--- src/rtl/level_history_scroller.sv ---
// Scrolling bar-graph history of the water level for the 8x8 bicolour matrix.
// Each shift moves the image one column left and enters a bar for the latched
// level at column 7; bars at or above ALARM_LEVEL go to the red frame.
module level_history_scroller #(
  parameter int SHIFT_DIV   = 1000,
  parameter int ALARM_LEVEL = 6
) (
  input  logic        clk,
  input  logic        rst,
  input  logic        level_valid,
  input  logic [3:0]  level,
  input  logic        freeze,
  input  logic        clear,
  output logic [63:0] PICTURE_R,
  output logic [63:0] PICTURE_G,
  output logic        shift_pulse,
  output logic        alarm
);

  localparam int               DIV_W    = $clog2(SHIFT_DIV);
  localparam logic [DIV_W-1:0] DIV_LAST = DIV_W'(SHIFT_DIV - 1);

  logic [63:0]      pic_r_q, pic_r_d;
  logic [63:0]      pic_g_q, pic_g_d;
  logic [DIV_W-1:0] div_q, div_d;
  logic [3:0]       lvl_q, lvl_d;
  logic             pulse_q, pulse_d;
  logic             alarm_q, alarm_d;
  logic [7:0]       bar;

  // Samples above full scale are shown as a full column.
  function automatic logic [3:0] clamp_level(input logic [3:0] l);
    return (l > 4'd8) ? 4'd8 : l;
  endfunction

  function automatic logic is_alarm(input logic [3:0] l);
    return (int'(l) >= ALARM_LEVEL);
  endfunction

  // Bit r set when row r is lit: rows 7 down to 8-L, growing from the bottom.
  function automatic logic [7:0] bar_rows(input logic [3:0] l);
    logic [7:0] rows;
    for (int r = 0; r < 8; r++) begin
      rows[r] = ((r + int'(l)) >= 8);
    end
    return rows;
  endfunction

  // Column c takes column c+1 in every row; col7 bit r becomes the new column 7 of row r.
  function automatic logic [63:0] scroll(input logic [63:0] frame, input logic [7:0] col7);
    logic [63:0] f;
    for (int r = 0; r < 8; r++) begin
      f[8*r +: 8] = {col7[r], frame[8*r+1 +: 7]};
    end
    return f;
  endfunction

  // Next state: level latch, divider, and the shift/clear frame update.
  always_comb begin
    lvl_d   = level_valid ? clamp_level(level) : lvl_q;
    alarm_d = is_alarm(lvl_d);
    pic_r_d = pic_r_q;
    pic_g_d = pic_g_q;
    div_d   = div_q;
    pulse_d = 1'b0;
    bar     = bar_rows(lvl_q);
    if (clear) begin
      pic_r_d = '0;
      pic_g_d = '0;
      div_d   = '0;
    end else if (!freeze) begin
      if (div_q == DIV_LAST) begin
        // The bar uses the value latched before this edge, even if a strobe arrives now.
        div_d   = '0;
        pulse_d = 1'b1;
        pic_r_d = scroll(pic_r_q, is_alarm(lvl_q) ? bar : 8'h00);
        pic_g_d = scroll(pic_g_q, is_alarm(lvl_q) ? 8'h00 : bar);
      end else begin
        div_d = div_q + 1'b1;
      end
    end
  end

  // State registers with immediate asynchronous reset.
  always_ff @(posedge clk or posedge rst) begin
    if (rst) begin
      pic_r_q <= '0;
      pic_g_q <= '0;
      div_q   <= '0;
      lvl_q   <= '0;
      pulse_q <= 1'b0;
      alarm_q <= 1'b0;
    end else begin
      pic_r_q <= pic_r_d;
      pic_g_q <= pic_g_d;
      div_q   <= div_d;
      lvl_q   <= lvl_d;
      pulse_q <= pulse_d;
      alarm_q <= alarm_d;
    end
  end

  assign PICTURE_R   = pic_r_q;
  assign PICTURE_G   = pic_g_q;
  assign shift_pulse = pulse_q;
  assign alarm       = alarm_q;

endmodule

--- config.mk ---
export PLATFORM = ihp-sg13g2
export DESIGN_NAME = level_history_scroller
export DESIGN_NICKNAME = d
export VERILOG_FILES = /design/src/rtl/level_history_scroller.sv
export SDC_FILE = /design/constraint.sdc
export NUM_CORES = 1
export LEC_CHECK = 0
export BUFFER_PORTS_ARGS = -buffer_cell sg13g2_buf_4
export CAP_MARGIN = 25
export CELL_PAD_IN_SITES_DETAIL_PLACEMENT = 0
export CELL_PAD_IN_SITES_GLOBAL_PLACEMENT = 2
export CORE_MARGIN = 20
export CORE_UTILIZATION = 29
export DETAILED_ROUTE_END_ITERATION = 10
export HOLD_SLACK_MARGIN = 0.1
export PLACE_DENSITY_LB_ADDON = 0.1
export SETUP_SLACK_MARGIN = 0.15
export SLEW_MARGIN = 0
export SYNTH_ARGS = -nofsm -noshare
export SYNTH_HDL_FRONTEND = slang
export SYNTH_SLANG_ARGS = --single-unit
--- constraint.sdc ---
create_clock -name clk -period 1.7 [get_ports clk]
set_clock_uncertainty 0.1 [all_clocks]
set_input_delay 0 -clock clk [delete_from_list [all_inputs] [get_ports clk]]
set_output_delay 0 -clock clk [all_outputs]
set_load 0.005 [all_outputs]
# [Word level (Yosys, flattened, before mapping)]
# Index checks and enable logic that the tools add are counted.
[classes] n_mul=0 n_eq_ne=2 addsub=8 reduce_logical=2 bitwise_logic=0 n_shift=0 mux=16 n_div=0 n_lt_le_gt_ge=11
[op_table] op="$mux W64" count=6
[op_table] op="$ge A5 B4 Y1 const B" count=7
[op_table] op="$mux W10" count=3
[op_table] op="$add A3 B4 Y5 const A" count=4
[op_table] op="$mux W8" count=2
[op_table] op="$add A10 B1 Y10 const B" count=1
[op_table] op="$add A2 B4 Y5 const A" count=2
[op_table] op="$eq A10 B10 Y1 const B" count=1
[op_table] op="$ge A4 B3 Y1 const B" count=2
[op_table] op="$mux W4" count=2
[op_table] op="$add A1 B4 Y5 const A" count=1
[op_table] op="$ge A4 B4 Y1 const B" count=1
[op_table] op="$gt A4 B4 Y1 const B" count=1
[op_table] op="$mux W1" count=3
[op_table] op="$ne A2 B1 Y1 const B" count=1
[op_table] op="$reduce_and A2 Y1" count=1
[op_table] op="$reduce_bool A2 Y1" count=1
[totals] elab_cells=45 n_memories=0 reg_bits=144 inputBits=9 latch_bits=0 mem_bits_rw=0 out_inout_bits=130 romBits=0

# [Longest topological paths before layout]
# Gate-level depths: netlist of the first run.
[logic_depth] depth_word=6 depth_mapped=8 mapped_depth_nobuf=4

# [Least setup slack after synthesis of the first run]
# OpenSTA, ideal clock, no wires.
[synth_path] kind="register to register" start="reg div_q[1]" end="reg pic_r_q[15], in the netlist PICTURE_R[15]" n_path_buf=4 path_stages_with_launch=9 setup_ns=0.122 arrival_time_ns=0.996 period_less_slack_ns=1.218 path_slack_ns=0.482 t_required_ns=1.478 cell_sequence="dfrbpq_1 > nand3_1 > buf_2 > or2_1 > buf_1 > nor2_2 > buf_8 > buf_8 > mux2_1"
[synth_via] elab_chain_len=3
[synth_rtl] element="from (decl)" line="25" rtl="logic [DIV_W-1:0] div_q, div_d;"
[synth_rtl] element="from (signal assigned)" line="96" rtl="div_q <= div_d;"
[synth_rtl] element="$eq A10 B10 Y1" line="72" rtl="if (div_q == DIV_LAST) begin"
[synth_rtl] element="$reduce_bool A2 Y1 (no source line)"
[synth_rtl] element="$reduce_and A2 Y1 (no source line)"
[synth_rtl] element="to (signal assigned)" line="94" rtl="pic_r_q <= pic_r_d;"
[synth_rtl] element="to (decl)" line="23" rtl="logic [63:0] pic_r_q, pic_r_d;"
# No other way between the ends.
# A chain may end at the register's enable or synchronous reset.

# [Final worst setup path of the first run]
[layout_path] start="reg div_q[6]" end="reg pic_r_q[14], in the netlist PICTURE_R[14]"
# The elaborated chain is that of the path after synthesis.

==> results of run 1 <==
==> registers in the layout, summed over array words and instances, names as in the netlist <==
name	count
PICTURE_R	24
alarm	1
div_q	10
shift_pulse	1
lvl_q	4
PICTURE_G	47
==> synthesized netlist by cell type <==
cell type,n
or2_1,2
nand2_1,4
buf_2,5
nand3_1,20
nor4_1,5
xor2_1,2
buf_1,74
nor2b_1,61
nand2b_1,2
nor3_1,10
a22oi_1,1
a21o_1,3
and3_1,1
tielo,1
nor2_1,10
and4_1,1
nor2_2,2
inv_1,7
buf_8,3
o21ai_1,21
xnor2_1,7
dfrbpq_1,87
a21oi_1,22
mux2_1,51
nand4_1,4
nand3b_1,1
==> how the worst min path moves through the flow <==
stage / startpoint / to / slack [ns] / depth (start not counted)
6_report: rst / PICTURE_G[59] / 0.20 / 3
5_1_grt: level[3] / lvl_q[3] / 0.19 / 4
4_1_cts: level[3] / lvl_q[3] / 0.17 / 4
3_5_place_dp: level[0] / lvl_q[0] / 0.09 / 3
3_3_place_gp: level[0] / lvl_q[0] / 0.08 / 3
2_1_floorplan: level_valid / lvl_q[3] / -0.004 / 1
==> report_power, final <==
group / internal (mW) / switching (mW) / total [mW]
clock network: 1.42 / 0.647 / 2.07
logic: 0.0520 / 0.0688 / 0.121
registers: 2.78 / 0.00982 / 2.79
==> routing by layer <==
| metal | vias to the layer above | GRT usage (%) | share of wire (%) |
|---|---|---|---|
| Metal5 | - | 0 | 0 |
| Metal1 | 1684 | - | - |
| Metal3 | 14 | 9.82 | 47 |
| Metal2 | 1413 | 13.6 | 53 |
| Metal4 | 0 | 0 | 0.38 |
==> area by class of cell <==
class                      count  area (um^2)
clock inverter                 9         49.0
tie                            3         21.8
inverter                       7         39.9
multi-input combinational    230         2620
fill                        1543        15300
clock buffer                  17          749
sequential                    87         4260
timing repair buffer         202         2570
==> stage by stage <==
| stage | std cells | util (%) | cell area, um^2 | setup WS, ns |
|---|---|---|---|---|
| 6_report | 555 | 40.3 | 10300 | 0.281 |
| 5_1_grt | 555 | 40.3 | 10300 | 0.158 |
| 4_1_cts | 555 | 40.3 | 10300 | 0.250 |
| 3_5_place_dp | 517 | 36.4 | 9320 | 0.265 |
| 3_3_place_gp | 517 | 36.4 | 9320 | 0.307 |
| 2_1_floorplan | 409 | - | 7600 | 0.482 |
==> cell families after synthesis <==
kind of cell,synth area share [%]
compound gates,5.79
xor+xnor,1.72
buf+inv,9.12
flops,56.2
mux,12.2
other cells,0.0958
simple gates,14.8
==> critical path: stages, from the launching register on <==
cell	delay [ns]
dfrbpq_1	0.22
and4_1	0.18
nand3_1	0.12
nor2_2	0.08
buf_2	0.17
buf_1	0.22
mux2_1	0.21
==> impl_metrics.py, run 1 <==
metrics = {
    "worst_setup_path": {
        "crit_type": "flop to flop",
        "crit_path_end_kind": "flop",
        "r2r_cells": 6,
        "endpoint": "PICTURE_R[14]",
        "r2r-start": "div_q[6]",
        "cp-start-kind": "flop",
        "cp_data_arrival_time_ns": 1.50,
        "cp_max_fo": 8,
        "cp.required_ns": 1.78,
        "ff2ff_setup_slack_ns": 0.28,
        "r2r-end": "PICTURE_R[14]",
        "startpoint": "div_q[6]",
    },
    "timing": {
        "report.final.hold_viol_count": 0,
        "worst-slew-pin-transition_ns": 0.253,
        "drv_fanout": 1,
        "fmax_mhz": 705,
        "slew_headroom_pct": 89.9,
        "post-route-period-util_pct": 83.5,
        "setup_viol": 0,
        "rsz0062_at_grt": "no",
        "period_needed_ns": 1.42,
        "maxSlewViolCount": 0,
        "holdWs_ns": 0.196,
        "finalSetupTns_ns": 0,
    },
    "global_route": {
        "grt_overflow": 0,
        "grt_max_degree": 17,
        "grt_usage_pct": 5.75,
        "grt_pass1_wl_um": 25800,
        "grt_pass1_vias": 3461,
        "antenna_found_initial": 0,
    },
    "route": {
        "via_per_inst": 5.61,
        "wirelength_um": 17000,
        "wl_metal2_um": 9020,
        "vias": 3111,
        "ant_nets": 0,
        "wl_per_cell_um": 30.7,
        "drt_iter0_drc": 121,
        "wl_metal3_um": 7940,
        "drc": 0,
        "first_pass_iters": 4,
        "routed-wl-metal4_um": 65,
    },
    "power": {
        "cellPowerDensity_nw_per_um2": 484,
        "irDropWorstVdd_mv": 7.64,
        "power.total_mw": 4.99,
        "leakage_nw": 1040,
    },
    "clocking": {
        "post_cts_resized": 0,
        "path_clk_slew_ns": 0.03,
        "cts.sinks": 87,
        "cts_tree": "done",
        "cts_made_buffers": 17,
        "root_buffer": "buf_8",
        "postCtsSetupRepairBufs": 0,
        "cts_max_path_buffers": 2,
        "ctsHoldBuffers": 12,
        "h-tree-depth": 4,
        "insertion_delay_ns": 0.30,
    },
    "synth": {
        "yosysTopAreaCell": "dfrbpq_1",
        "postSynthAreaPerCell_um2": 18.6,
        "ys_ff_latch": 87,
        "synthCells": 407,
        "synth_cell_types": 26,
        "synthTopCellsByArea": "dfrbpq_1, mux2_1, nor2b_1",
        "synth_area_um2": 7580,
        "synth_seq_area_share_pct": 56.2,
        "yosys_warnings": 1,
        "synth_top_area_share_pct": 56.2,
    },
    "status": {
        "run_status": "finished, violations left",
        "violations": "max-fanout violations",
    },
    "final_layout": {
        "layout.nets": 557,
        "antenna_cells": 0,
        "layout_common_cells": "buf_4, dfrbpq_1, nor2b_1",
        "final_common_cell": "buf_4",
        "synthToLayoutAreaGrowth_pct": 36.1,
        "drive_gt1_share_pct": 29.0,
    },
    "die": {
        "die_h_um": 202,
        "pin_count": 139,
        "rows": 42,
        "taps": 0,
        "dieWidth_um": 202,
        "dieArea_um2": 40700,
        "start_util_pct": 29.6,
        "core_area_um2": 25600,
    },
    "place": {
        "gp_congestion": 0.572,
        "dp_hpwl_um": 13500,
        "port_buffers": 135,
    },
    "hold_path": {
        "hold_path_class": "input port to async pin",
    },
    "flow_run": {
        "maxCapViolations": 0,
    },
}
(Power assumes the default switching activity.)
==> run 2, diff against run 1 <==
Clock period 1.7 ns to 1.3 ns, I/O delays scaled along.
==> impl_metrics.py, run 2 (synthesized netlist as in run 1, its figures left out) <==
metrics = {
    "hold_path": {
        "whs_path_depth": 3,
        "hold_path_class": "input port to flop",
        "min_to": "lvl_q[3]",
        "worstHoldStart": "level_valid",
    },
    "final_layout": {
        "largest_reg_flops": 47,
        "layout.nets": 586,
        "drive_gt1_share_pct": 34.1,
        "utilization_pct": 43.4,
        "layout_common_cells": "buf_4, dfrbpq_1, nor2b_1",
        "layout.cells.non_filler": 590,
        "antenna_cells": 0,
        "final_common_cell": "buf_4",
        "synthToLayoutAreaGrowth_pct": 46.7,
    },
    "global_route": {
        "grt_max_degree": 17,
        "grt_pass1_wl_um": 25700,
        "antenna_found_initial": 0,
        "grt_overflow": 0,
        "grt_usage_pct": 5.71,
        "grt_pass1_vias": 3531,
    },
    "route": {
        "drt_iter0_drc": 123,
        "vias": 3205,
        "drc": 0,
        "wl_per_cell_um": 29.1,
        "wirelength_um": 17200,
        "ant_nets": 0,
        "via_per_inst": 5.43,
        "first_pass_iters": 4,
    },
    "status": {
        "run_status": "finished, violations left",
        "violations": "max-fanout violations",
    },
    "place": {
        "dp_hpwl_um": 13500,
        "port_buffers": 135,
        "dp.cells": 524,
        "gp_congestion": 0.561,
    },
    "timing": {
        "worst-slew-pin-transition_ns": 0.240,
        "maxSlewViolCount": 0,
        "holdWs_ns": 0.187,
        "period_needed_ns": 1.22,
        "drv_fanout": 1,
        "post-route-period-util_pct": 94.0,
        "slew_headroom_pct": 90.4,
        "report.final.hold_viol_count": 0,
        "setup_viol": 0,
        "rsz0062_at_grt": "yes",
        "finalSetupTns_ns": 0,
        "fmax_mhz": 818,
    },
    "worst_setup_path": {
        "path_buf_inv": 3,
        "crit_top_cell": "buf_8",
        "cpPeakStageDelay_ns": 0.18,
        "crit_type": "flop to flop",
        "path_cells": "and4_1 -> nand3_1 -> nor2_2 -> buf_2 -> buf_8 -> buf_8 -> mux2_1",
        "cp_data_arrival_time_ns": 1.30,
        "r2r-start": "div_q[8]",
        "ff2ff_setup_slack_ns": 0.08,
        "r2r_cells": 7,
        "critPathTopFamily": "simple AND/OR/NAND/NOR gates",
        "cp.required_ns": 1.38,
        "slowest_stage": "dfrbpq_1",
        "crit_path_end_kind": "flop",
        "r2r-end": "PICTURE_G[52]",
        "cp-start-kind": "flop",
        "cp_max_fo": 5,
    },
    "power": {
        "power.total_mw": 6.60,
        "leakage_nw": 1010,
        "irDropWorstVdd_mv": 7.41,
        "cellPowerDensity_nw_per_um2": 594,
    },
    "clocking": {
        "cts_made_buffers": 17,
        "insertion_delay_ns": 0.30,
        "cts_tree": "done",
        "h-tree-depth": 4,
        "path_clk_slew_ns": 0.03,
        "root_buffer": "buf_8",
        "cts.sinks": 87,
        "cts_max_path_buffers": 2,
    },
    "die": {
        "core_area_um2": 25600,
        "dieArea_um2": 40700,
        "rows": 42,
        "pin_count": 139,
        "die_h_um": 202,
        "start_util_pct": 29.6,
        "taps": 0,
        "dieWidth_um": 202,
    },
    "flow_run": {
        "maxCapViolations": 0,
    },
}
[run 2: cell count changes in the layout (fill, tap and decap cells not counted), moves of 3 or more]
cell / delta
buf_8: +18
buf_16: +5
buf_2: +6
dfrbpq_2: +4
nor4_1: -3
nor4_2: +3
buf_1: +5
dfrbpq_1: -4
[run 2: metrics by stage]
| step | worst slack, ns | area [um^2] |
|---|---|---|
| finish | 0.0779 | 11100 |
| detailed placement | 0.0286 | 9490 |
| CTS | 0.0552 | 10800 |
| global placement | 0.0520 | 9490 |
| floorplan | 0.110 | 7650 |
| global route | 0.0168 | 11100 |
[run 2: repair_timing]
action / 4_1_cts / 5_1_grt
setup buffers: 6 / 16
pin swaps: 4 / 24
endpoints found under the hold margin: 78 / 0
setup endpoints to repair: 71 / 77
resized for setup: 20 / 30
hold buffers: 12 / 0
[run 2: cell type report]
type                       count  area (um^2)
clock buffer                  23          793
clock inverter                 9         49.0
fill                        1532        14500
inverter                       7         39.9
multi-input combinational    230         2660
sequential                    87         4270
tie                            3         21.8
timing repair buffer         231         3280
[run 2: how the worst max path moves through the flow]
stage | startpoint | end | cells past startpoint
2_1_floorplan | div_q[2] | PICTURE_R[15] | 8
3_3_place_gp | div_q[8] | PICTURE_R[61] | 6
3_5_place_dp | div_q[8] | PICTURE_R[60] | 6
4_1_cts | div_q[5] | PICTURE_G[33] | 7
5_1_grt | div_q[8] | PICTURE_G[61] | 7
6_report | div_q[8] | PICTURE_G[52] | 7
[run 2: routing by layer]
layer / wire length [um] / track usage (%) / part of all wire, %
Metal2: 9240 / 13.7 / 54
Metal3: 7880 / 9.53 / 46
Metal4: 34 / 0 / 0.20
Metal5: 0 / 0 / 0
[run 2: report_power, final]
group / total (mW) / switching, mW / internal [mW]
Combinational: 0.166 / 0.0933 / 0.0727
Sequential: 3.66 / 0.0122 / 3.64
Clock: 2.78 / 0.865 / 1.91
[run 2: worst min-delay path, cell delays in order]
cell and delay, ns:
dlygate4sd3_1 0.35, buf_4 0.10, o21ai_1 0.09
==> run 3, diff against run 2 <==
Settings changed: CORE_ASPECT_RATIO set to 1.75, REMOVE_ABC_BUFFERS set to 1, SKIP_CTS_REPAIR_TIMING set to 1.
==> impl_metrics.py, run 3 (synthesized netlist as in run 1, its figures left out) <==
metrics = {
    "timing": {
        "slew_headroom_pct": 90.7,
        "period_needed_ns": 1.23,
        "rsz0062_at_grt": "yes",
        "post-route-period-util_pct": 94.7,
        "worst-slew-pin-transition_ns": 0.234,
        "finalSetupTns_ns": 0,
        "fmax_mhz": 812,
        "finalWorstSetupSlack_ns": 0.0691,
        "maxSlewViolCount": 0,
        "report.final.hold_viol_count": 0,
        "setup_viol": 0,
        "drv_fanout": 1,
    },
    "die": {
        "rows": 55,
        "dieArea_um2": 41200,
        "dieWidth_um": 162,
        "die_h_um": 254,
        "pin_count": 139,
        "core_area_um2": 25300,
        "taps": 0,
        "start_util_pct": 29.9,
    },
    "hold_path": {
        "whs_path_depth": 5,
        "hold_path_class": "input port to flop",
    },
    "final_layout": {
        "largest_reg_flops": 47,
        "final_common_cell": "buf_4",
        "layout.nets": 589,
        "antenna_cells": 0,
        "layout_common_cells": "buf_4, dfrbpq_1, nor2b_1",
        "drive_gt1_share_pct": 33.4,
        "design_area_um2": 11000,
        "num-fill-cells": 1505,
        "utilization_pct": 43.4,
        "synthToLayoutAreaGrowth_pct": 45.2,
    },
    "status": {
        "run_status": "finished, violations left",
        "violations": "max-fanout violations",
    },
    "clocking": {
        "cts_made_buffers": 17,
        "path_clk_slew_ns": 0.03,
        "insertion_delay_ns": 0.29,
        "cts_max_path_buffers": 2,
        "h-tree-depth": 4,
        "cts_tree": "done",
        "root_buffer": "buf_8",
        "cts.sinks": 87,
    },
    "global_route": {
        "grt_pass1_vias": 3412,
        "grt_usage_pct": 5.83,
        "grt_overflow": 0,
        "antenna_found_initial": 0,
        "grt_max_degree": 17,
        "grt_pass1_wl_um": 26100,
    },
    "route": {
        "routed-wl-metal4_um": 61,
        "vias": 3244,
        "wl_metal3_um": 8400,
        "first_pass_iters": 4,
        "ant_nets": 0,
        "wirelength_um": 17800,
        "drc": 0,
        "via_per_inst": 5.53,
        "wl_per_cell_um": 30.4,
        "drt_iter0_drc": 111,
        "wl_metal2_um": 9390,
    },
    "worst_setup_path": {
        "crit_top_cell": "buf_8",
        "path_buf_inv": 2,
        "cp_max_fo": 8,
        "cp_data_arrival_time_ns": 1.31,
        "crit_path_end_kind": "flop",
        "critPathTopFamily": "simple AND/OR/NAND/NOR gates",
        "r2r_cells": 6,
        "path_cells": "and4_1 -> nand3_1 -> nor2_2 -> buf_8 -> buf_8 -> mux2_1",
        "crit_cells": 6,
        "crit_type": "flop to flop",
        "cpPeakStageDelay_ns": 0.20,
        "cp-start-kind": "flop",
        "slowest_stage": "dfrbpq_1",
        "cp.required_ns": 1.38,
        "ff2ff_setup_slack_ns": 0.07,
    },
    "place": {
        "dp_hpwl_um": 14200,
        "dp_worst_setup_slack_ns": -0.0187,
        "port_buffers": 135,
        "dpl_cell_area_um2": 9560,
        "gp_congestion": 0.608,
    },
    "power": {
        "clkPwrFrac_pct": 41.6,
        "p_sw_share_pct": 14.8,
        "seq_power_share_pct": 55.8,
        "irDropWorstVdd_mv": 27.9,
        "power.total_mw": 6.55,
        "leakage_nw": 997,
        "cellPowerDensity_nw_per_um2": 595,
        "p_switching_mw": 0.968,
        "power.internal_mw": 5.58,
        "comb_power_share_pct": 2.7,
    },
    "flow_run": {
        "maxCapViolations": 0,
    },
}
[run 3: worst reg2reg max path, stage delays in order, from the launching register on]
cell and delay [ns]:
dfrbpq_1 0.20, and4_1 0.15, nand3_1 0.14, nor2_2 0.14
buf_8 0.13, buf_8 0.10, mux2_1 0.15
[run 3: metrics by stage]
stage / std cells / hold slack [ns]
4_1_cts: 553 / -0.217
2_1_floorplan: 327 / -0.0473
3_5_place_dp: 527 / 0.0973
6_report: 587 / 0.108
5_1_grt: 587 / 0.110
3_3_place_gp: 527 / 0.0988
[run 3: metal layers]
metal   part of all wire, %  up-vias  track usage [%]
Metal5                    0        -                0
Metal4                 0.34        0                0
Metal3                   47       22             9.49
Metal2                   53     1470             14.3
Metal1                    -     1752                -
[run 3: power groups by stage]
stage          registers (mW)  logic (mW)  clock network, mW
2_1_floorplan            3.69      0.0546                  0
4_1_cts                  3.65       0.153               2.78
5_1_grt                  3.65       0.193               2.88
3_3_place_gp             3.69       0.152                  0
6_report                 3.65       0.174               2.72
3_5_place_dp             3.69       0.152                  0
[run 3: worst paths after layout]
path	endpoint	startpoint
setup / recovery	PICTURE_R[61]	div_q[8]
hold / removal	PICTURE_G[25]	freeze
setup reg to reg	PICTURE_R[61]	div_q[8]
hold reg to reg	shift_pulse	div_q[9]
max in group asynchronous	PICTURE_G[37]	rst
min in group asynchronous	PICTURE_G[39]	rst
[run 3: final cells by class]
type	instances	area (um^2)	share of cell area, %
sequential	87	4260	38.7
clock inverter	9	49.0	0.445
timing repair buffer	234	3240	29.4
tie	3	21.8	0.198
inverter	7	38.1	0.346
multi-input combinational	230	2640	24.0
clock buffer	17	749	6.81
